## src/rtl/fetch_ctrl_if.sv

```systemverilog
// Fetch-side bus: combinational instruction-memory port plus the decode handoff.
// Handshake: out_valid/out_instr/out_pc are stable while out_valid is high; a word
// transfers on any rising edge where out_valid && out_ready. Valid never waits on ready.
interface fetch_ctrl_if #(
  parameter int ADDRESS_LEN = 32,
  parameter int DATA_LEN    = 32
);
  logic [ADDRESS_LEN-1:0] imem_addr;
  logic [DATA_LEN-1:0]    imem_data;
  logic                   out_valid;
  logic                   out_ready;
  logic [DATA_LEN-1:0]    out_instr;
  logic [ADDRESS_LEN-1:0] out_pc;

  modport master (
    output imem_addr,
    input  imem_data,
    output out_valid,
    input  out_ready,
    output out_instr,
    output out_pc
  );

  modport slave (
    input  imem_addr,
    output imem_data,
    input  out_valid,
    output out_ready,
    input  out_instr,
    input  out_pc
  );
endinterface

```

## src/rtl/fetch_ctrl.sv

```systemverilog
// Instruction-fetch sequencer: owns the PC, buffers fetched words in a small FIFO,
// and handles redirect/flush, freeze and halt-on-self-branch.
module fetch_ctrl #(
  parameter int                     ADDRESS_LEN = 32,
  parameter int                     DATA_LEN    = 32,
  parameter int                     FIFO_DEPTH  = 2,
  parameter logic [ADDRESS_LEN-1:0] RESET_PC    = '0
) (
  input  logic                   clk,
  input  logic                   rst,
  input  logic                   freeze,
  input  logic                   branch_taken,
  input  logic [ADDRESS_LEN-1:0] branch_addr,
  fetch_ctrl_if.master           bus,
  output logic                   halted,
  output logic [31:0]            fetch_count,
  output logic [1:0]             dbg_state
);

  localparam int PTR_W = $clog2(FIFO_DEPTH);
  localparam int CNT_W = PTR_W + 1;

  typedef enum logic [1:0] {
    S_INIT = 2'd0,
    S_RUN  = 2'd1,
    S_HOLD = 2'd2,
    S_HALT = 2'd3
  } state_e;

  state_e                 state_q, state_d;
  logic [ADDRESS_LEN-1:0] pc_q, pc_d;
  logic [PTR_W-1:0]       rd_ptr_q, rd_ptr_d;
  logic [PTR_W-1:0]       wr_ptr_q, wr_ptr_d;
  logic [CNT_W-1:0]       occ_q, occ_d;
  logic [31:0]            fetch_count_q, fetch_count_d;

  logic [DATA_LEN-1:0]    instr_mem_q [FIFO_DEPTH];
  logic [ADDRESS_LEN-1:0] npc_mem_q   [FIFO_DEPTH];

  logic                   fifo_full;
  logic                   pop;
  logic                   fire;
  logic                   self_branch;
  logic [ADDRESS_LEN-1:0] pc_plus4;
  logic                   unused_addr_bits;

  // Redirect targets are word aligned; the low address bits are ignored.
  assign unused_addr_bits = ^branch_addr[1:0];

  assign pc_plus4    = pc_q + ADDRESS_LEN'(4);
  assign fifo_full   = (occ_q == CNT_W'(FIFO_DEPTH));
  assign pop         = bus.out_valid && bus.out_ready;
  assign fire        = (state_q == S_RUN) && !freeze && !branch_taken && (!fifo_full || pop);
  assign self_branch = (bus.imem_data[27:24] == 4'b1010) && (bus.imem_data[23:0] == 24'hFFFFFF);

  always_comb begin
    state_d = state_q;
    if (branch_taken && (state_q != S_INIT)) begin
      state_d = S_RUN;
    end else begin
      case (state_q)
        S_INIT: state_d = S_RUN;
        S_RUN: begin
          if (freeze)                    state_d = S_HOLD;
          else if (fire && self_branch)  state_d = S_HALT;
        end
        S_HOLD: if (!freeze) state_d = S_RUN;
        S_HALT: state_d = S_HALT;
        default: state_d = S_INIT;
      endcase
    end
  end

  // A redirect flushes the buffer and overrides any coincident push or pop.
  always_comb begin
    pc_d          = pc_q;
    rd_ptr_d      = rd_ptr_q;
    wr_ptr_d      = wr_ptr_q;
    occ_d         = occ_q;
    fetch_count_d = fetch_count_q;
    if (branch_taken) begin
      pc_d     = {branch_addr[ADDRESS_LEN-1:2], 2'b00};
      rd_ptr_d = '0;
      wr_ptr_d = '0;
      occ_d    = '0;
    end else begin
      if (fire) begin
        pc_d     = pc_plus4;
        wr_ptr_d = wr_ptr_q + PTR_W'(1);
        if (fetch_count_q != 32'hFFFF_FFFF) fetch_count_d = fetch_count_q + 32'd1;
      end
      if (pop) rd_ptr_d = rd_ptr_q + PTR_W'(1);
      case ({fire, pop})
        2'b10:   occ_d = occ_q + CNT_W'(1);
        2'b01:   occ_d = occ_q - CNT_W'(1);
        default: occ_d = occ_q;
      endcase
    end
  end

  always_ff @(posedge clk) begin
    if (rst) begin
      state_q       <= S_INIT;
      pc_q          <= RESET_PC;
      rd_ptr_q      <= '0;
      wr_ptr_q      <= '0;
      occ_q         <= '0;
      fetch_count_q <= '0;
    end else begin
      state_q       <= state_d;
      pc_q          <= pc_d;
      rd_ptr_q      <= rd_ptr_d;
      wr_ptr_q      <= wr_ptr_d;
      occ_q         <= occ_d;
      fetch_count_q <= fetch_count_d;
    end
  end

  // Storage needs no reset: entries are only visible while the occupancy covers them.
  always_ff @(posedge clk) begin
    if (fire && !rst) begin
      instr_mem_q[wr_ptr_q] <= bus.imem_data;
      npc_mem_q[wr_ptr_q]   <= pc_plus4;
    end
  end

  assign bus.imem_addr = pc_q;
  assign bus.out_valid = (occ_q != '0);
  assign bus.out_instr = bus.out_valid ? instr_mem_q[rd_ptr_q] : '0;
  assign bus.out_pc    = bus.out_valid ? npc_mem_q[rd_ptr_q]   : '0;
  assign halted        = (state_q == S_HALT);
  assign fetch_count   = fetch_count_q;
  assign dbg_state     = state_q;

endmodule

```

## src/flat_wrapper.sv

```systemverilog
// flat-port wrapper written by rule: the top's interface ports become plain ports
module fetch_ctrl_flat 
#(
  parameter int                     ADDRESS_LEN = 32,
  parameter int                     DATA_LEN    = 32,
  parameter int                     FIFO_DEPTH  = 2,
  parameter logic [ADDRESS_LEN-1:0] RESET_PC    = '0
)
  (clk, rst, freeze, branch_taken, branch_addr, halted, fetch_count, dbg_state, bus_imem_addr, bus_imem_data, bus_out_valid, bus_out_ready, bus_out_instr, bus_out_pc);
  fetch_ctrl_if #(.ADDRESS_LEN(ADDRESS_LEN), .DATA_LEN(DATA_LEN)) bus_i ();
  input  logic clk;
  input  logic rst;
  input  logic freeze;
  input  logic branch_taken;
  input  logic [ADDRESS_LEN-1:0] branch_addr;
  output logic halted;
  output logic [31:0] fetch_count;
  output logic [1:0] dbg_state;
  output wire logic [$bits(bus_i.imem_addr)-1:0] bus_imem_addr;
  input wire logic [$bits(bus_i.imem_data)-1:0] bus_imem_data;
  output wire logic [$bits(bus_i.out_valid)-1:0] bus_out_valid;
  input wire logic [$bits(bus_i.out_ready)-1:0] bus_out_ready;
  output wire logic [$bits(bus_i.out_instr)-1:0] bus_out_instr;
  output wire logic [$bits(bus_i.out_pc)-1:0] bus_out_pc;
  assign bus_imem_addr = bus_i.imem_addr;
  assign bus_i.imem_data = bus_imem_data;
  assign bus_out_valid = bus_i.out_valid;
  assign bus_i.out_ready = bus_out_ready;
  assign bus_out_instr = bus_i.out_instr;
  assign bus_out_pc = bus_i.out_pc;
  fetch_ctrl #(.ADDRESS_LEN(ADDRESS_LEN), .DATA_LEN(DATA_LEN), .FIFO_DEPTH(FIFO_DEPTH), .RESET_PC(RESET_PC)) u_core (.clk(clk), .rst(rst), .freeze(freeze), .branch_taken(branch_taken), .branch_addr(branch_addr), .bus(bus_i), .halted(halted), .fetch_count(fetch_count), .dbg_state(dbg_state));
endmodule
```

## config.mk

```make
export PLATFORM = asap7
export DESIGN_NAME = fetch_ctrl_flat
export DESIGN_NICKNAME = d
export VERILOG_FILES = /design/src/rtl/fetch_ctrl_if.sv /design/src/rtl/fetch_ctrl.sv /design/src/flat_wrapper.sv
export SDC_FILE = /design/constraint.sdc
export NUM_CORES = 1
export LEC_CHECK = 0
export BUFFER_PORTS_ARGS = -buffer_cell BUFx2_ASAP7_75t_R
export CAP_MARGIN = 10
export CORE_MARGIN = 1
export CORE_UTILIZATION = 52
export CORNER = TC
export CTS_BUF_LIST = BUFx2_ASAP7_75t_R
export CTS_CLUSTER_DIAMETER = 10
export DETAILED_ROUTE_END_ITERATION = 8
export PLACE_DENSITY = 0.78
export SLEW_MARGIN = 20
export SYNTH_ARGS = -nofsm -noshare
export SYNTH_HDL_FRONTEND = slang
export SYNTH_SLANG_ARGS = --single-unit
```

## constraint.sdc

```tcl
# times in ps, capacitances in fF
create_clock -name clk -period 330 [get_ports clk]
set_input_delay 33 -clock clk [delete_from_list [all_inputs] [get_ports clk]]
set_output_delay 33 -clock clk [all_outputs]
set_load 2 [all_outputs]
```

## asap7_excerpts/config.mk

```make
# Some lines of asap7/config.mk
# The design's config.mk overrides what is set with ?=.
export DONT_USE_CELLS          = *x1p*_ASAP7* *xp*_ASAP7*
export DONT_USE_CELLS          += SDF* ICG*
export IO_PLACER_H             ?= M4
export IO_PLACER_V             ?= M5
export PLACE_DENSITY ?= 0.60
export MIN_ROUTING_LAYER       ?= M2
export MIN_CLK_ROUTING_LAYER   ?= M4
export MAX_ROUTING_LAYER       ?= M7
```

## asap7_excerpts/tech.lef

```lef
# Some lines of asap7/lef/asap7_tech_1x_201209.lef
LAYER M1
  TYPE ROUTING ;
  DIRECTION VERTICAL ;
  PITCH 0.036 ;
  WIDTH 0.018 ;
END M1
LAYER M2
  TYPE ROUTING ;
  DIRECTION HORIZONTAL ;
  WIDTH 0.018 ;
  PITCH 0.045 0.036 ;
END M2
LAYER M3
  TYPE ROUTING ;
  DIRECTION VERTICAL ;
  PITCH 0.036 ;
  WIDTH 0.018 ;
END M3
LAYER M4
  TYPE ROUTING ;
  DIRECTION HORIZONTAL ;
  PITCH 0.048 ;
  WIDTH 0.024 ;
END M4
LAYER M5
  TYPE ROUTING ;
  DIRECTION VERTICAL ;
  PITCH 0.048 ;
  WIDTH 0.024 ;
END M5
LAYER M6
  TYPE ROUTING ;
  DIRECTION HORIZONTAL ;
  PITCH 0.064 ;
  WIDTH 0.032 ;
END M6
LAYER M7
  TYPE ROUTING ;
  DIRECTION VERTICAL ;
  PITCH 0.064 ;
  WIDTH 0.032 ;
  TYPE ROUTING ;
  DIRECTION VERTICAL ;
END M7
# Some lines of asap7/lef/asap7sc7p5t_28_R_1x_220121a.lef
SITE asap7sc7p5t
  CLASS CORE ;
  SIZE 0.054 BY 0.270 ;
END asap7sc7p5t
```

## asap7_excerpts/setRC.tcl

```tcl
# Some lines of asap7/setRC.tcl
# Resistance in kohm and capacitance in fF, per um of wire. Final timing uses extracted values instead.
set_layer_rc -layer M2 -resistance 4.62311E-02 -capacitance 1.84542E-01
set_layer_rc -layer M3 -resistance 3.63251E-02 -capacitance 1.53955E-01
set_layer_rc -layer M4 -resistance 2.03083E-02 -capacitance 1.89434E-01
set_layer_rc -layer M5 -resistance 1.93005E-02 -capacitance 1.71593E-01
set_layer_rc -layer M6 -resistance 1.18619E-02 -capacitance 1.76146E-01
set_layer_rc -layer M7 -resistance 1.25311E-02 -capacitance 1.47030E-01
set_wire_rc -signal -resistance 3.23151E-02 -capacitance 1.73323E-01
set_wire_rc -clock -resistance 5.13971E-02 -capacitance 1.44549E-01
```

## asap7_excerpts/cells.lib

```liberty
/* An excerpt, not the whole library; the values are those that the flow read. It holds, for a
   selection of cell families, the type with the most total area after synthesis of run 1. It also
   covers part of the worst setup path after synthesis of run 1. Some of that path's arcs have their
   delay table, in full. All files have the units and conditions of the first. Everything else is
   left out. */
/* asap7/lib/NLDM/asap7sc7p5t_AO_RVT_TT_nldm_211120.lib.gz */
library (asap7sc7p5t_AO_RVT_TT_nldm_211120) {
  delay_model : table_lookup;
  capacitive_load_unit (1,ff);
  leakage_power_unit : "1pW";
  time_unit : "1ps";
  voltage_unit : "1V";
  nom_temperature : 25;
  nom_voltage : 0.7;
  operating_conditions (PVT_0P7V_25C) {
    process : 1;
    temperature : 25;
    voltage : 0.7;
  }
  cell (AO21x1_ASAP7_75t_R) {
    area : 0.08748;
    leakage_power () {
      value : 121.333;
    }
    pin (Y) {
      direction : output;
      function : "(A1 * A2) + (B)";
      max_capacitance : 46.08;
    }
    pin (A1) {
      direction : input;
      capacitance : 0.556025;
    }
    pin (A2) {
      direction : input;
      capacitance : 0.57002;
    }
    pin (B) {
      direction : input;
      capacitance : 0.570737;
    }
  }
}
/* asap7/lib/NLDM/asap7sc7p5t_OA_RVT_TT_nldm_211120.lib.gz */
library (asap7sc7p5t_OA_RVT_TT_nldm_211120) {
  cell (OA211x2_ASAP7_75t_R) {
    area : 0.11664;
    leakage_power () {
      value : 158.446;
    }
    pin (Y) {
      direction : output;
      function : "(A1 * B * C) + (A2 * B * C)";
      max_capacitance : 92.16;
    }
    pin (A1) {
      direction : input;
      capacitance : 0.488092;
    }
    pin (A2) {
      direction : input;
      capacitance : 0.516908;
    }
    pin (B) {
      direction : input;
      capacitance : 0.393812;
    }
    pin (C) {
      direction : input;
      capacitance : 0.404454;
    }
  }
}
/* asap7/lib/NLDM/asap7sc7p5t_SEQ_RVT_TT_nldm_220123.lib */
library (asap7sc7p5t_SEQ_RVT_TT_nldm_220123) {
  cell (DFFHQNx1_ASAP7_75t_R) {
    area : 0.2916;
    leakage_power () {
      value : 229.737;
    }
    pin (QN) {
      direction : output;
      function : "IQN";
      max_capacitance : 46.08;
    }
    pin (CLK) {
      direction : input;
      capacitance : 0.474736;
    }
    pin (D) {
      direction : input;
      capacitance : 0.558822;
    }
    ff (IQN,IQNN) {
      clocked_on : "CLK";
      next_state : "!D";
    }
  }
}
/* asap7/lib/NLDM/asap7sc7p5t_SIMPLE_RVT_TT_nldm_211120.lib.gz */
library (asap7sc7p5t_SIMPLE_RVT_TT_nldm_211120) {
  lu_table_template (delay_template_7x7_x1) {
    variable_1 : input_net_transition;
    variable_2 : total_output_net_capacitance;
  }
  cell (AND3x2_ASAP7_75t_R) {
    area : 0.10206;
    pin (Y) {
      direction : output;
      function : "(A * B * C)";
      max_capacitance : 92.16;
      timing () {
        related_pin : "C";
        timing_sense : positive_unate;
        timing_type : combinational;
        cell_rise (delay_template_7x7_x1) {
          index_1 ("5, 10, 20, 40, 80, 160, 320");
          index_2 ("1.44, 2.88, 5.76, 11.52, 23.04, 46.08, 92.16");
          values ( \
            "28.4728, 32.6831, 39.7317, 52.047, 75.2912, 121.055, 212.298", \
            "29.4697, 33.7003, 40.7189, 53.0477, 76.2964, 122.062, 213.306", \
            "31.2282, 35.4503, 42.4822, 54.8021, 78.0484, 123.815, 215.06", \
            "34.4081, 38.6783, 45.7225, 58.0722, 81.328, 127.091, 218.334", \
            "39.4322, 43.8043, 50.9881, 63.4838, 86.8815, 132.658, 223.892", \
            "46.8616, 51.4151, 58.7576, 71.4573, 94.9585, 140.929, 232.218", \
            "57.3163, 62.2785, 70.1061, 83.1263, 106.639, 152.69, 244.015" \
          );
        }
      }
    }
    pin (A) {
      direction : input;
      capacitance : 0.590458;
    }
    pin (B) {
      direction : input;
      capacitance : 0.550805;
    }
    pin (C) {
      direction : input;
      capacitance : 0.584114;
    }
  }
  cell (NAND2x1_ASAP7_75t_R) {
    area : 0.08748;
    leakage_power () {
      value : 91.2355;
    }
    pin (Y) {
      direction : output;
      function : "(!A) + (!B)";
      max_capacitance : 46.08;
    }
    pin (A) {
      direction : input;
      capacitance : 0.990183;
    }
    pin (B) {
      direction : input;
      capacitance : 0.990331;
    }
  }
  cell (OR5x1_ASAP7_75t_R) {
    area : 0.11664;
    pin (Y) {
      direction : output;
      function : "(A) + (B) + (C) + (D) + (E)";
      max_capacitance : 46.08;
      timing () {
        related_pin : "C";
        timing_sense : positive_unate;
        timing_type : combinational;
        cell_fall (delay_template_7x7_x1) {
          index_1 ("5, 10, 20, 40, 80, 160, 320");
          index_2 ("0.72, 1.44, 2.88, 5.76, 11.52, 23.04, 46.08");
          values ( \
            "43.0348, 47.5751, 54.8242, 66.6973, 87.219, 125.387, 200.241", \
            "44.1317, 48.6544, 55.9246, 67.7961, 88.3239, 126.508, 201.35", \
            "46.1618, 50.6988, 57.9767, 69.8347, 90.3825, 128.526, 203.373", \
            "50.0224, 54.5835, 61.8386, 73.7033, 94.2386, 132.428, 207.255", \
            "56.4011, 61.1034, 68.5777, 80.5696, 101.269, 139.418, 214.275", \
            "65.8652, 70.776, 78.4537, 90.8087, 111.851, 150.493, 225.353", \
            "80.3674, 85.7189, 93.9004, 106.673, 128.13, 166.921, 242.318" \
          );
        }
      }
    }
    pin (A) {
      direction : input;
      capacitance : 0.516661;
    }
    pin (B) {
      direction : input;
      capacitance : 0.469667;
    }
    pin (C) {
      direction : input;
      capacitance : 0.468006;
    }
    pin (D) {
      direction : input;
      capacitance : 0.468636;
    }
    pin (E) {
      direction : input;
      capacitance : 0.505944;
    }
  }
}
```

Use of the excerpt's cells after synthesis of run 1
Instances and area: DFFHQNx1 (number 193, area of all instances 56.279 µm²); AO21x1 (number 139, area of all instances 12.160 µm²); OA211x2 (number 72, area of all instances 8.398 µm²); NAND2x1 (number 80, area of all instances 6.998 µm²); OR5x1 (number 10, area of all instances 1.166 µm²); AND3x2 (number 1, area of all instances 0.102 µm²); other types (26) (number 606, area of all instances 51.992 µm²); all cells (number 1101, area of all instances 137.096 µm²).

Slew, load and delay along the worst setup path after synthesis of run 1
OpenSTA, ideal clock, no wires.

Path type: register to register. Clock arrival at the launching flip-flop: 0.0 ps.

Arcs: DFFHQNx1 (arc CLK to QN, transitions rise to fall, input transition 0.0 ps, load 2.85 fF, cell delay 57.0 ps); OR5x1 (arc D to Y, transitions fall to fall, input transition 34.7 ps, load 2.61 fF, cell delay 60.9 ps); OR5x1 (arc E to Y, transitions fall to fall, input transition 29.7 ps, load 2.46 fF, cell delay 59.7 ps); BUFx3 (arc A to Y, transitions fall to fall, input transition 28.8 ps, load 7.03 fF, cell delay 32.3 ps); OR5x1 (arc C to Y, transitions fall to fall, input transition 20.6 ps, load 0.88 fF, cell delay 47.3 ps); AOI211x1 (arc B to Y, transitions fall to rise, input transition 17.4 ps, load 5.14 fF, cell delay 41.9 ps); OR2x2 (arc B to Y, transitions rise to rise, input transition 74.4 ps, load 0.58 fF, cell delay 33.0 ps); AND3x2 (arc C to Y, transitions rise to rise, input transition 9.9 ps, load 0.56 fF, cell delay 26.9 ps).

Arrival time: 358.8 ps. Required time: 309.8 ps. Setup slack: -49.0 ps.

==> out/results.md, run 1 <==
| Stage | Result | Value |
| --- | --- | --- |
| outcome | Run status | complete, but fails checks |
| outcome | Violated checks | negative setup slack |
| cells and area | Diodes inserted | 0 |
| grt | Global-route wire length before repair | 5300 um |
| logic synthesis | Cell count after synthesis | 1,101 |
| power | VDD IR max | 4.63 mV |
| drt | Detail-routed via count per cell | 7.14 |
| drt | M2 layer wirelength in the final routing | 1260 um |
| sta | Setup clock skew after layout | 10.8 ps |
| cts | # H-tree levels | 4 |
| drt | Routed length on M4 | 436 um |
| cts | Clock insertion delay at the later pin of the skew report | 93 ps |
| cells and area | Filler cells | 1,263 |
| drt | DR DRC count | 0 |
| logic synthesis | Synthesized flop and latch total | 193 |
| sta | Setup repair after global routing missed its margin | true |
| logic synthesis | Yosys cell types | 32 |
| drt | DR WL M3 | 1680 um |
| logic synthesis | Average cell area after synthesis | 0.125 um2 |
| power | Clock share of power | 0.234 |
| power | Switching pwr | 475 uW |
| placed design | Worst Setup Slack post-DPL | -24.1 ps |
| setup path | Required arrival time at the worst endpoint | 411 ps |
| grt | Largest net degree at the start of global routing | 54 |
| grt | Total congestion overflow after global routing | 0 |
| placed design | Total placed instance area | 156 um2 |
| sta | Final cycle utilization of the critical path | 1.04 |
| setup path | Crit end category | register |
| logic synthesis | Post-Syn Area | 137 um2 |
| sta | Worst Setup Slack, final | -12.8 ps |
| cells and area | Nets@finish | 1,624 |
| logic synthesis | Share of the yosys chip area belonging to registers | 0.411 |
| logic synthesis | Main flop type after synthesis | DFFHQNx1_ASAP7_75t_R |
| cells and area | Most frequent cells in the layout | BUFx2_ASAP7_75t_R, DFFHQNx1_ASAP7_75t_R, INVx1_ASAP7_75t_R, AO21x1_ASAP7_75t_R, BUFx3_ASAP7_75t_R |
| setup path | Startpoint Class | register |
| cts | Clock root buffer master | BUFx2_ASAP7_75t_R |
| grt | Number of global-route vias before repair | 10,900 |
| floorplan | Die extent in y | 18.2 um |
| floorplan | Cell row count | 59 |
| drt | Overall via count from detail_route | 12,000 |
| grt | Global-route usage over all layers | 0.123 |
| power | Switching Fraction | 0.302 |
| min path | Path category of the worst min-delay check | input port to register |
| cells and area | Post-Layout Inst Area | 183 um2 |
| setup path | Kind of critical path | register to register |
| cts | CTS max path bufs | 2 |
| min path | Worst hold stages | 5 |
| sta | Minimum clock period | 343 ps |
| sta | Final setup violation count | 79 |
| job | Max-cap check violation count | 0 |
| logic synthesis | Synth Warn # | 1 |
| floorplan | Core box area | 258 um2 |
| cts | TritonCTS clock tree | built |
| drt | 1st-iter DRT viols | 330 |
| drt | First-pass detailed-route iteration total | 4 |
| drt | WL/cell | 2.07 um |
| logic synthesis | Proportion of register bits with asynchronous set or reset after synthesis | 0 |
| sta | Final Max Slew Viols | 0 |
| placed design | Post-DP HPWL | 2170 um |
| power | Reported leakage power | 191 nW |
| power | Power density over the cells | 8600 nW/um2 |
| sta | Headroom to the max-slew limit | 0.657 |
| cts | Number of clock sinks | 193 |
| floorplan | Width of the die | 18.2 um |
| power | Combinational power share | 0.216 |
| sta | Max frequency | 2920 MHz |
| cts | Clock transition at the registers of the reported paths | 57 ps |
| sta | Hold violation count in the final report | 0 |
| drt | Antenna viol nets, final | 0 |
| drt | Routed wire length | 3490 um |
| power | Reg power frac | 0.550 |
| sta | Pin slew with the least headroom to its limit | 110 ps |
| cells and area | Area overhead of the layout relative to synthesis | 33.7% |
| floorplan | Starting density of the core | 0.531 |
| setup path | WP data arrival | 424 ps |
| placed design | RePlAce Congestion | 0.558 |
| cells and area | Share of layout cells above drive strength 1 | 0.480 |
| cells and area | Most common library cell in the layout ignoring fill and taps | BUFx2_ASAP7_75t_R |
| setup path | R2R depth | 7 |
| cts | Cts bufs inserted | 17 |
| floorplan | Count of pins on the block boundary | 201 |
| setup path | Maximum fanout count along the critical path | 8 |
| placed design | Count of buffers inserted at the top-level ports | 194 |
| power | Overall power after layout | 1.58 mW |
| floorplan | Full die area | 333 um2 |
| power | Internal portion of total power | 1.10 mW |
[through the flow]
step / hold slack (ps) / util / TNS, ps / cells
after global placement: 58.1 / 0.604 / -208 / 1409
final: 5.45 / 0.710 / -356 / 1686
after CTS: 0.131 / 0.691 / -103 / 1656
after detailed placement: 58.3 / 0.604 / -283 / 1409
after global routing: -0.136 / 0.710 / -1498 / 1686
after floorplan: 39.7 / - / -264 / 1104
[worst max-delay path, cell delays in order (launching register included)]
cell	delay, ps
DFFHQNx1_ASAP7_75t_R	63
OR5x1_ASAP7_75t_R	54
OR5x2_ASAP7_75t_R	69
OR5x1_ASAP7_75t_R	50
AOI211x1_ASAP7_75t_R	23
BUFx3_ASAP7_75t_R	29
AO21x1_ASAP7_75t_R	19
AND3x1_ASAP7_75t_R	24
[metal layers]
layer	up-vias	track usage	share of wire
M7	-	0	0
M6	0	0	0
M5	0	0.0271	0.033
M4	136	0.0363	0.12
M3	912	0.248	0.48
M2	6341	0.288	0.36
M1	4651	-	-
[final cells by class]
class                           instances  area, um2  area share
Clock buffer                           17       1.24     0.00676
Clock inverter                         15       3.18      0.0173
Inverter                              140       6.14      0.0335
Multi-Input combinational cell        688       69.6       0.380
Sequential cell                       193       56.3       0.307
Tap cell                              118       3.44      0.0188
Tie cell                                4      0.175    0.000954
Timing Repair Buffer                  511       43.2       0.236
[cell families (layout without fill, tap and decap cells)]
family,count (synthesis),in the layout,synth area share
AND/OR/NAND/NOR,345,345,0.230
XOR/XNOR,21,21,0.0246
other,1,4,0.000319
flip-flops,193,193,0.411
AO/OA/AOI/OAI,322,322,0.247
buffers and inverters,219,683,0.0868
[path summary, 6_finish.rpt]
| path | startpoint | endpoint | slack [ps] |
|---|---|---|---|
| max | u_core.fetch_count[4] | u_core.fetch_count[27] | -13 |
| min | bus_out_ready | u_core.rd_ptr_q | 5 |
| max reg2reg | u_core.fetch_count[4] | u_core.fetch_count[27] | -13 |
| min reg2reg | u_core.npc_mem_q[1][14] | u_core.npc_mem_q[1][14] | 64 |
[Yosys cell counts, types with 2 or more instances]
cell,instances,share of area
OA21x2_ASAP7_75t_R,41,0.031
NOR2x1_ASAP7_75t_R,72,0.046
XNOR2x2_ASAP7_75t_R,20,0.023
AND4x1_ASAP7_75t_R,8,0.0060
AND2x2_ASAP7_75t_R,43,0.027
OA211x2_ASAP7_75t_R,72,0.061
AND5x1_ASAP7_75t_R,5,0.0043
OR4x1_ASAP7_75t_R,23,0.017
OR5x1_ASAP7_75t_R,10,0.0085
AO32x1_ASAP7_75t_R,10,0.0085
OAI21x1_ASAP7_75t_R,12,0.010
AND3x1_ASAP7_75t_R,56,0.036
AO22x1_ASAP7_75t_R,27,0.026
DFFHQNx1_ASAP7_75t_R,193,0.41
OR2x2_ASAP7_75t_R,14,0.0089
NAND2x1_ASAP7_75t_R,80,0.051
BUFx2_ASAP7_75t_R,78,0.041
AO21x1_ASAP7_75t_R,139,0.089
OR3x1_ASAP7_75t_R,26,0.017
AOI21x1_ASAP7_75t_R,9,0.0077
NOR3x1_ASAP7_75t_R,6,0.0070
AOI211x1_ASAP7_75t_R,7,0.0089
INVx1_ASAP7_75t_R,140,0.045
AOI22x1_ASAP7_75t_R,2,0.0021
[sequential cells by signal (all words and copies together) (netlist names), named ones only]
register / flops
u_core.bus.imem_addr: 30
u_core.dbg_state: 2
u_core.fetch_count: 32
u_core.instr_mem_q: 64
u_core.npc_mem_q: 60
u_core.occ_q: 2
u_core.rd_ptr_q: 1
u_core.wr_ptr_q: 1
[power groups by stage]
stage	sequential, mW	combinational [mW]	clock [mW]
2_1_floorplan	0.893	0.208	0
3_3_place_gp	0.895	0.254	0
3_5_place_dp	0.896	0.257	0
4_1_cts	0.864	0.326	0.369
5_1_grt	0.872	0.355	0.388
6_report	0.867	0.340	0.369
[repair_timing]
| action | 4_1_cts | 5_1_grt |
|---|---|---|
| setup endpoints to repair | 95 | 100 |
| pin swaps | 10 | 15 |
| hold buffers | 193 | 14 |
| setup buffers | 12 | 14 |
| resized for setup | 59 | 67 |
| hold endpoints to repair | 107 | 15 |
| cloned | 10 | 3 |
(Power assumes the default switching activity.)
==> run 2: changes to the inputs <==
clock period = 310 ps   (was 330 ps; I/O delays follow)
==> out/results.md, run 2 (synthesized netlist as in run 1, its figures left out) <==
| Stage | Result | Value |
| --- | --- | --- |
| cells and area | Diodes inserted | 0 |
| cts | Clock root buffer master | BUFx2_ASAP7_75t_R |
| setup path | Crit end category | output port |
| sta | Worst Setup Slack, final | -37.7 ps |
| sta | Tightest hold margin | 3.67 ps |
| power | Reported leakage power | 199 nW |
| cells and area | Nets@finish | 1,682 |
| outcome | Run status | complete, but fails checks |
| floorplan | Starting density of the core | 0.531 |
| sta | Final cycle utilization of the critical path | 1.12 |
| power | VDD IR max | 4.74 mV |
| cells and area | Core Util, Final | 0.729 |
| drt | WL/cell | 2.16 um |
| cells and area | Most common library cell in the layout ignoring fill and taps | BUFx2_ASAP7_75t_R |
| drt | Antenna viol nets, final | 0 |
| setup path | Maximum fanout count along the critical path | 27 |
| sta | Setup repair after global routing missed its margin | true |
| grt | Total congestion overflow after global routing | 0 |
| cells and area | Area overhead of the layout relative to synthesis | 37.3% |
| placed design | Count of buffers inserted at the top-level ports | 194 |
| drt | Detail-routed via count per cell | 7.11 |
| floorplan | Count of pins on the block boundary | 201 |
| sta | Final Max Slew Viols | 0 |
| grt | Largest net degree at the start of global routing | 54 |
| sta | Headroom to the max-slew limit | 0.653 |
| cts | CTS max path bufs | 2 |
| drt | Routed length on M4 | 501 um |
| drt | First-pass detailed-route iteration total | 4 |
| sta | Final setup violation count | 125 |
| cells and area | Most frequent cells in the layout | BUFx2_ASAP7_75t_R, DFFHQNx1_ASAP7_75t_R, INVx1_ASAP7_75t_R, AO21x1_ASAP7_75t_R, BUFx3_ASAP7_75t_R |
| floorplan | Full die area | 333 um2 |
| grt | Fraction of M4 tracks used by global routing | 0.0394 |
| min path | Path category of the worst min-delay check | input port to register |
| sta | Pin slew with the least headroom to its limit | 111 ps |
| cts | Cts bufs inserted | 17 |
| placed design | Post-DP HPWL | 2250 um |
| drt | DR WL M3 | 1850 um |
| setup path | Startpoint Class | register |
| grt | M2 routing resource usage after global routing | 0.294 |
| grt | Global-route wire length before repair | 5550 um |
| cts | Clock transition at the registers of the reported paths | 61 ps |
| placed design | Worst Setup Slack post-DPL | -54.7 ps |
| cts | Number of clock sinks | 193 |
| placed design | RePlAce Congestion | 0.587 |
| setup path | Kind of critical path | register to output port |
| sta | Minimum clock period | 348 ps |
| sta | Setup clock skew after layout | 13.5 ps |
| outcome | Violated checks | negative setup slack |
| drt | M2 layer wirelength in the final routing | 1290 um |
| cells and area | Number of flip-flops in the largest register | 64 |
| cts | TritonCTS clock tree | built |
| cts | Clock insertion delay at the later pin of the skew report | 97 ps |
| setup path | Required arrival time at the worst endpoint | 279 ps |
| cells and area | Register ranked first by flip-flop count | u_core.instr_mem_q |
| job | Max-cap check violation count | 0 |
| floorplan | Core box area | 258 um2 |
| placed design | Placed Instances | 1,444 |
| grt | Number of global-route vias before repair | 11,300 |
| setup path | WP data arrival | 317 ps |
| grt | Grt M3 use | 0.268 |
| floorplan | Width of the die | 18.2 um |
| grt | Global-route usage over all layers | 0.129 |
| floorplan | Cell row count | 59 |
| cts | # H-tree levels | 4 |
| drt | DR DRC count | 0 |
| drt | 1st-iter DRT viols | 258 |
| cells and area | Share of layout cells above drive strength 1 | 0.501 |
| power | Power density over the cells | 9100 nW/um2 |
| drt | Overall via count from detail_route | 12,400 |
| sta | Max frequency | 2880 MHz |
| sta | Hold violation count in the final report | 0 |
| grt | Busiest grt layer | M2 |
| cells and area | Post-layout instance count excluding filler cells | 1,744 |
| drt | Routed wire length | 3770 um |
| power | Overall power after layout | 1.71 mW |
| floorplan | Die extent in y | 18.2 um |
-- run 2: cell types whose count changed in the layout (fill, tap and decap cells not counted), sizes merged --
cell / change
AO21: +1
CKINVDC: -1
INV: +1
BUF: +57
-- run 2: final cells by class --
cell class | instances | area, um2
Clock buffer | 17 | 1.24
Clock inverter | 15 | 3.05
Fill cell | 1159 | 69.8
Inverter | 140 | 6.14
Multi-Input combinational cell | 689 | 70.3
Sequential cell | 193 | 56.3
Tap cell | 118 | 3.44
Tie cell | 4 | 0.175
Timing Repair Buffer | 568 | 47.6
-- run 2: worst max-delay path, cell delays in order (launching register included) --
cell and delay (ps):
DFFHQNx3_ASAP7_75t_R 99, BUFx24_ASAP7_75t_R 41, NAND2x1_ASAP7_75t_R 18, OA211x2_ASAP7_75t_R 28, BUFx2_ASAP7_75t_R 22
-- run 2: report_power, final --
| group | internal (mW) | switching, mW | leakage, nW | total, mW |
|---|---|---|---|---|
| sequential | 0.860 | 0.0620 | 43.2 | 0.922 |
| clock | 0.100 | 0.315 | 3.73 | 0.416 |
| combinational | 0.226 | 0.150 | 152 | 0.376 |
-- run 2: path summary, 6_finish.rpt --
kind                                              start                       end  slack [ps]  cells past startpoint
worst max register to register    u_core.fetch_count[0]    u_core.fetch_count[27]         -35                      7
worst min-delay path                    branch_addr[23]  u_core.bus.imem_addr[23]           4                      5
worst max-delay path                           register            bus_out_pc[12]         -38                      4
worst min register to register  u_core.npc_mem_q[1][23]   u_core.npc_mem_q[1][23]          63                      2
-- run 2: metrics by stage --
stage | area, um2 | TNS (ps)
finish | 188 | -2650
global placement | 160 | -1209
CTS | 184 | -2017
detailed placement | 160 | -1323
floorplan | 138 | -827
global route | 188 | -3613
-- run 2: what timing repair did --
action / in CTS / in global routing
setup buffers: 19 / 16
gates cloned: 7 / 5
hold buffers: 212 / 11
endpoints found under the hold margin: 110 / 11
resized for setup: 39 / 44
pin swaps: 31 / 36
endpoints found under the setup margin: 134 / 144
-- run 2: layer usage --
layer,share of wire,vias to the layer above
M3,0.49,995
M5,0.035,0
M6,0,0
M7,0,-
M4,0.13,147
M2,0.34,6492
M1,-,4766
==> run 3: changes to the inputs <==
CORE_UTILIZATION = 25   (was 52)
PLACE_DENSITY = unset   (was 0.78)
PLACE_DENSITY_LB_ADDON = 0.05   (was unset)
==> out/results.md, run 3 (synthesized netlist as in run 1, its figures left out) <==
| Stage | Result | Value |
| --- | --- | --- |
| setup path | Largest stage delay on the critical path | 68 ps |
| sta | Pin slew with the least headroom to its limit | 84.8 ps |
| cells and area | Most common library cell in the layout ignoring fill and taps | BUFx2_ASAP7_75t_R |
| sta | Setup repair after global routing missed its margin | true |
| setup path | Kind of critical path | register to register |
| outcome | Run status | complete, but fails checks |
| sta | Final cycle utilization of the critical path | 1.14 |
| power | Reg power frac | 0.559 |
| cells and area | Share of layout cells above drive strength 1 | 0.520 |
| setup path | Slowest CP cell | OR5x2_ASAP7_75t_R |
| cts | Number of clock sinks | 193 |
| setup path | Maximum fanout count along the critical path | 7 |
| sta | Setup clock skew after layout | 9.41 ps |
| setup path | Startpoint of the lowest-slack register-to-register path | u_core.fetch_count[0] |
| placed design | Worst Setup Slack post-DPL | -62.8 ps |
| setup path | List of cells traversed by the critical path | OR5x1 -> OR5x2 -> BUFx6f -> OR3x1 -> OA211x2 -> XNOR2x2 -> AND2x2 |
| drt | Overall via count from detail_route | 11,900 |
| grt | Total congestion overflow after global routing | 0 |
| sta | Headroom to the max-slew limit | 0.735 |
| placed design | Placed Instances | 1,515 |
| power | Power density over the cells | 8370 nW/um2 |
| cts | Clock root buffer master | BUFx2_ASAP7_75t_R |
| drt | Detail-routed via count per cell | 6.42 |
| power | Clock share of power | 0.220 |
| job | Max-cap check violation count | 0 |
| setup path | Cell class contributing the biggest share of worst-path delay | simple AND/OR/NAND/NOR gates |
| cts | Cts bufs inserted | 17 |
| sta | Final setup violation count | 104 |
| placed design | RePlAce Congestion | 0.539 |
| sta | Minimum clock period | 354 ps |
| drt | Routed length on M4 | 287 um |
| sta | Final Max Slew Viols | 0 |
| setup path | Combined buffer and inverter count along the critical path | 1 |
| floorplan | Full die area | 646 um2 |
| floorplan | Cell row count | 86 |
| grt | Global-route usage over all layers | 0.0794 |
| power | VDD IR max | 2.43 mV |
| power | Switching pwr | 482 uW |
| cts | Clock transition at the registers of the reported paths | 51 ps |
| sta | Setup TNS after final layout | -2558 ps |
| floorplan | Width of the die | 25.4 um |
| cells and area | Filler cells | 2,764 |
| cells and area | Register ranked first by flip-flop count | u_core.instr_mem_q |
| drt | DR WL M3 | 1930 um |
| cts | Clock insertion delay at the later pin of the skew report | 104 ps |
| drt | 1st-iter DRT viols | 180 |
| drt | Routed wire length | 4310 um |
| cells and area | Area overhead of the layout relative to synthesis | 43.2% |
| cells and area | Post-layout instance count excluding filler cells | 1,861 |
| power | Combinational power share | 0.221 |
| grt | Global-route wire length before repair | 6290 um |
| grt | Number of global-route vias before repair | 11,100 |
| setup path | Crit end category | register |
| sta | Hold violation count in the final report | 0 |
| sta | Max frequency | 2820 MHz |
| setup path | Startpoint Class | register |
| placed design | Count of buffers inserted at the top-level ports | 194 |
| cts | TritonCTS clock tree | built |
| setup path | Register-to-register path setup slack | -44 ps |
| setup path | Reg-to-reg endpoint | u_core.fetch_count[20] |
| cells and area | Nets@finish | 1,745 |
| cts | # H-tree levels | 4 |
| floorplan | Core box area | 543 um2 |
| setup path | Capturing element of the worst setup path | u_core.fetch_count[20] |
| outcome | Violated checks | negative setup slack |
| cells and area | Most frequent cells in the layout | BUFx2_ASAP7_75t_R, DFFHQNx1_ASAP7_75t_R, INVx1_ASAP7_75t_R, AO21x1_ASAP7_75t_R, BUFx3_ASAP7_75t_R |
| floorplan | Count of pins on the block boundary | 201 |
| cells and area | Number of flip-flops in the largest register | 64 |
| cells and area | Diodes inserted | 0 |
| sta | Worst Setup Slack, final | -44.4 ps |
| placed design | Post-DP HPWL | 2960 um |
| setup path | Required arrival time at the worst endpoint | 402 ps |
| drt | Antenna viol nets, final | 0 |
| setup path | Start point of the critical path | u_core.fetch_count[0] |
| setup path | WP data arrival | 446 ps |
| power | Overall power after layout | 1.64 mW |
| power | Reported leakage power | 215 nW |
| setup path | CP Depth | 7 |
| grt | Largest net degree at the start of global routing | 46 |
| cts | CTS max path bufs | 2 |
| placed design | Total placed instance area | 164 um2 |
| floorplan | Starting density of the core | 0.253 |
| drt | WL/cell | 2.31 um |
| drt | DR DRC count | 0 |
| drt | M2 layer wirelength in the final routing | 1940 um |
| floorplan | Die extent in y | 25.4 um |
| min path | Path category of the worst min-delay check | input port to register |
| power | Internal portion of total power | 1.16 mW |
| drt | First-pass detailed-route iteration total | 3 |
| setup path | R2R depth | 7 |
| cells and area | Post-Layout Inst Area | 196 um2 |
| power | Switching Fraction | 0.293 |
-- run 3: cell types whose count changed in the layout (fill, tap and decap cells not counted), moves of 3 or more --
| cell | previous run | this run |
|---|---|---|
| BUFx2_ASAP7_75t_R | 418 | 439 |
| BUFx12f_ASAP7_75t_R | 4 | 9 |
| INVx2_ASAP7_75t_R | 1 | 6 |
| BUFx6f_ASAP7_75t_R | 33 | 78 |
| CKINVDCx8_ASAP7_75t_R | 3 | 0 |
-- run 3: per-layer routing --
metal | share of wire | vias up | global-route usage
M1 | - | 4889 | -
M2 | 0.45 | 6483 | 0.188
M3 | 0.45 | 441 | 0.149
M4 | 0.067 | 131 | 0.0330
M5 | 0.034 | 0 | 0.0190
M6 | 0 | 0 | 0
M7 | 0 | - | 0
-- run 3: worst min-delay path by stage --
stage | start | endpoint | slack, ps | cells past startpoint
2_1_floorplan | branch_addr[30] | u_core.bus.imem_addr[30] | 38 | 2
3_3_place_gp | branch_addr[29] | u_core.bus.imem_addr[29] | 57 | 3
3_5_place_dp | branch_addr[29] | u_core.bus.imem_addr[29] | 57 | 3
4_1_cts | bus_imem_data[15] | u_core.instr_mem_q[0][15] | 0.02 | 6
5_1_grt | branch_addr[25] | u_core.bus.imem_addr[25] | 0.2 | 6
6_report | branch_addr[7] | u_core.bus.imem_addr[7] | 16 | 6
-- run 3: worst reg2reg max path: stages (launching register included) --
cell and delay [ps]:
DFFHQNx1_ASAP7_75t_R 64, OR5x1_ASAP7_75t_R 55, OR5x2_ASAP7_75t_R 68, BUFx6f_ASAP7_75t_R 30, OR3x1_ASAP7_75t_R 32, OA211x2_ASAP7_75t_R 44
XNOR2x2_ASAP7_75t_R 35, AND2x2_ASAP7_75t_R 19
-- run 3: cell type report --
class	instances	area, um2	area share
Clock buffer	19	1.39	0.00705
Clock inverter	13	1.11	0.00564
Inverter	140	6.15	0.0313
Multi-Input combinational cell	688	70.2	0.358
Sequential cell	193	56.3	0.287
Tap cell	172	5.02	0.0255
Tie cell	4	0.175	0.000891
Timing Repair Buffer	632	56.0	0.285
-- run 3: timing repair --
action,in CTS,in global routing
gates cloned,2,4
hold buffers,250,32
setup endpoints to repair,126,164
pin swaps,30,33
hold endpoints to repair,111,32
resized for setup,51,120
setup buffers,19,9
-- run 3: through the flow --
stage | hold slack (ps) | util
6_report | 16.4 | 0.362
3_5_place_dp | 56.8 | 0.302
5_1_grt | 0.209 | 0.362
3_3_place_gp | 56.8 | 0.302
2_1_floorplan | 37.7 | -
4_1_cts | 0.0179 | 0.347
-- run 3: power groups by stage --
stage	clock [mW]	sequential (mW)	combinational, mW
6_report	0.362	0.918	0.363
5_1_grt	0.402	0.924	0.383
2_1_floorplan	0	0.951	0.222
3_3_place_gp	0	0.953	0.291
3_5_place_dp	0	0.952	0.291
4_1_cts	0.380	0.918	0.351
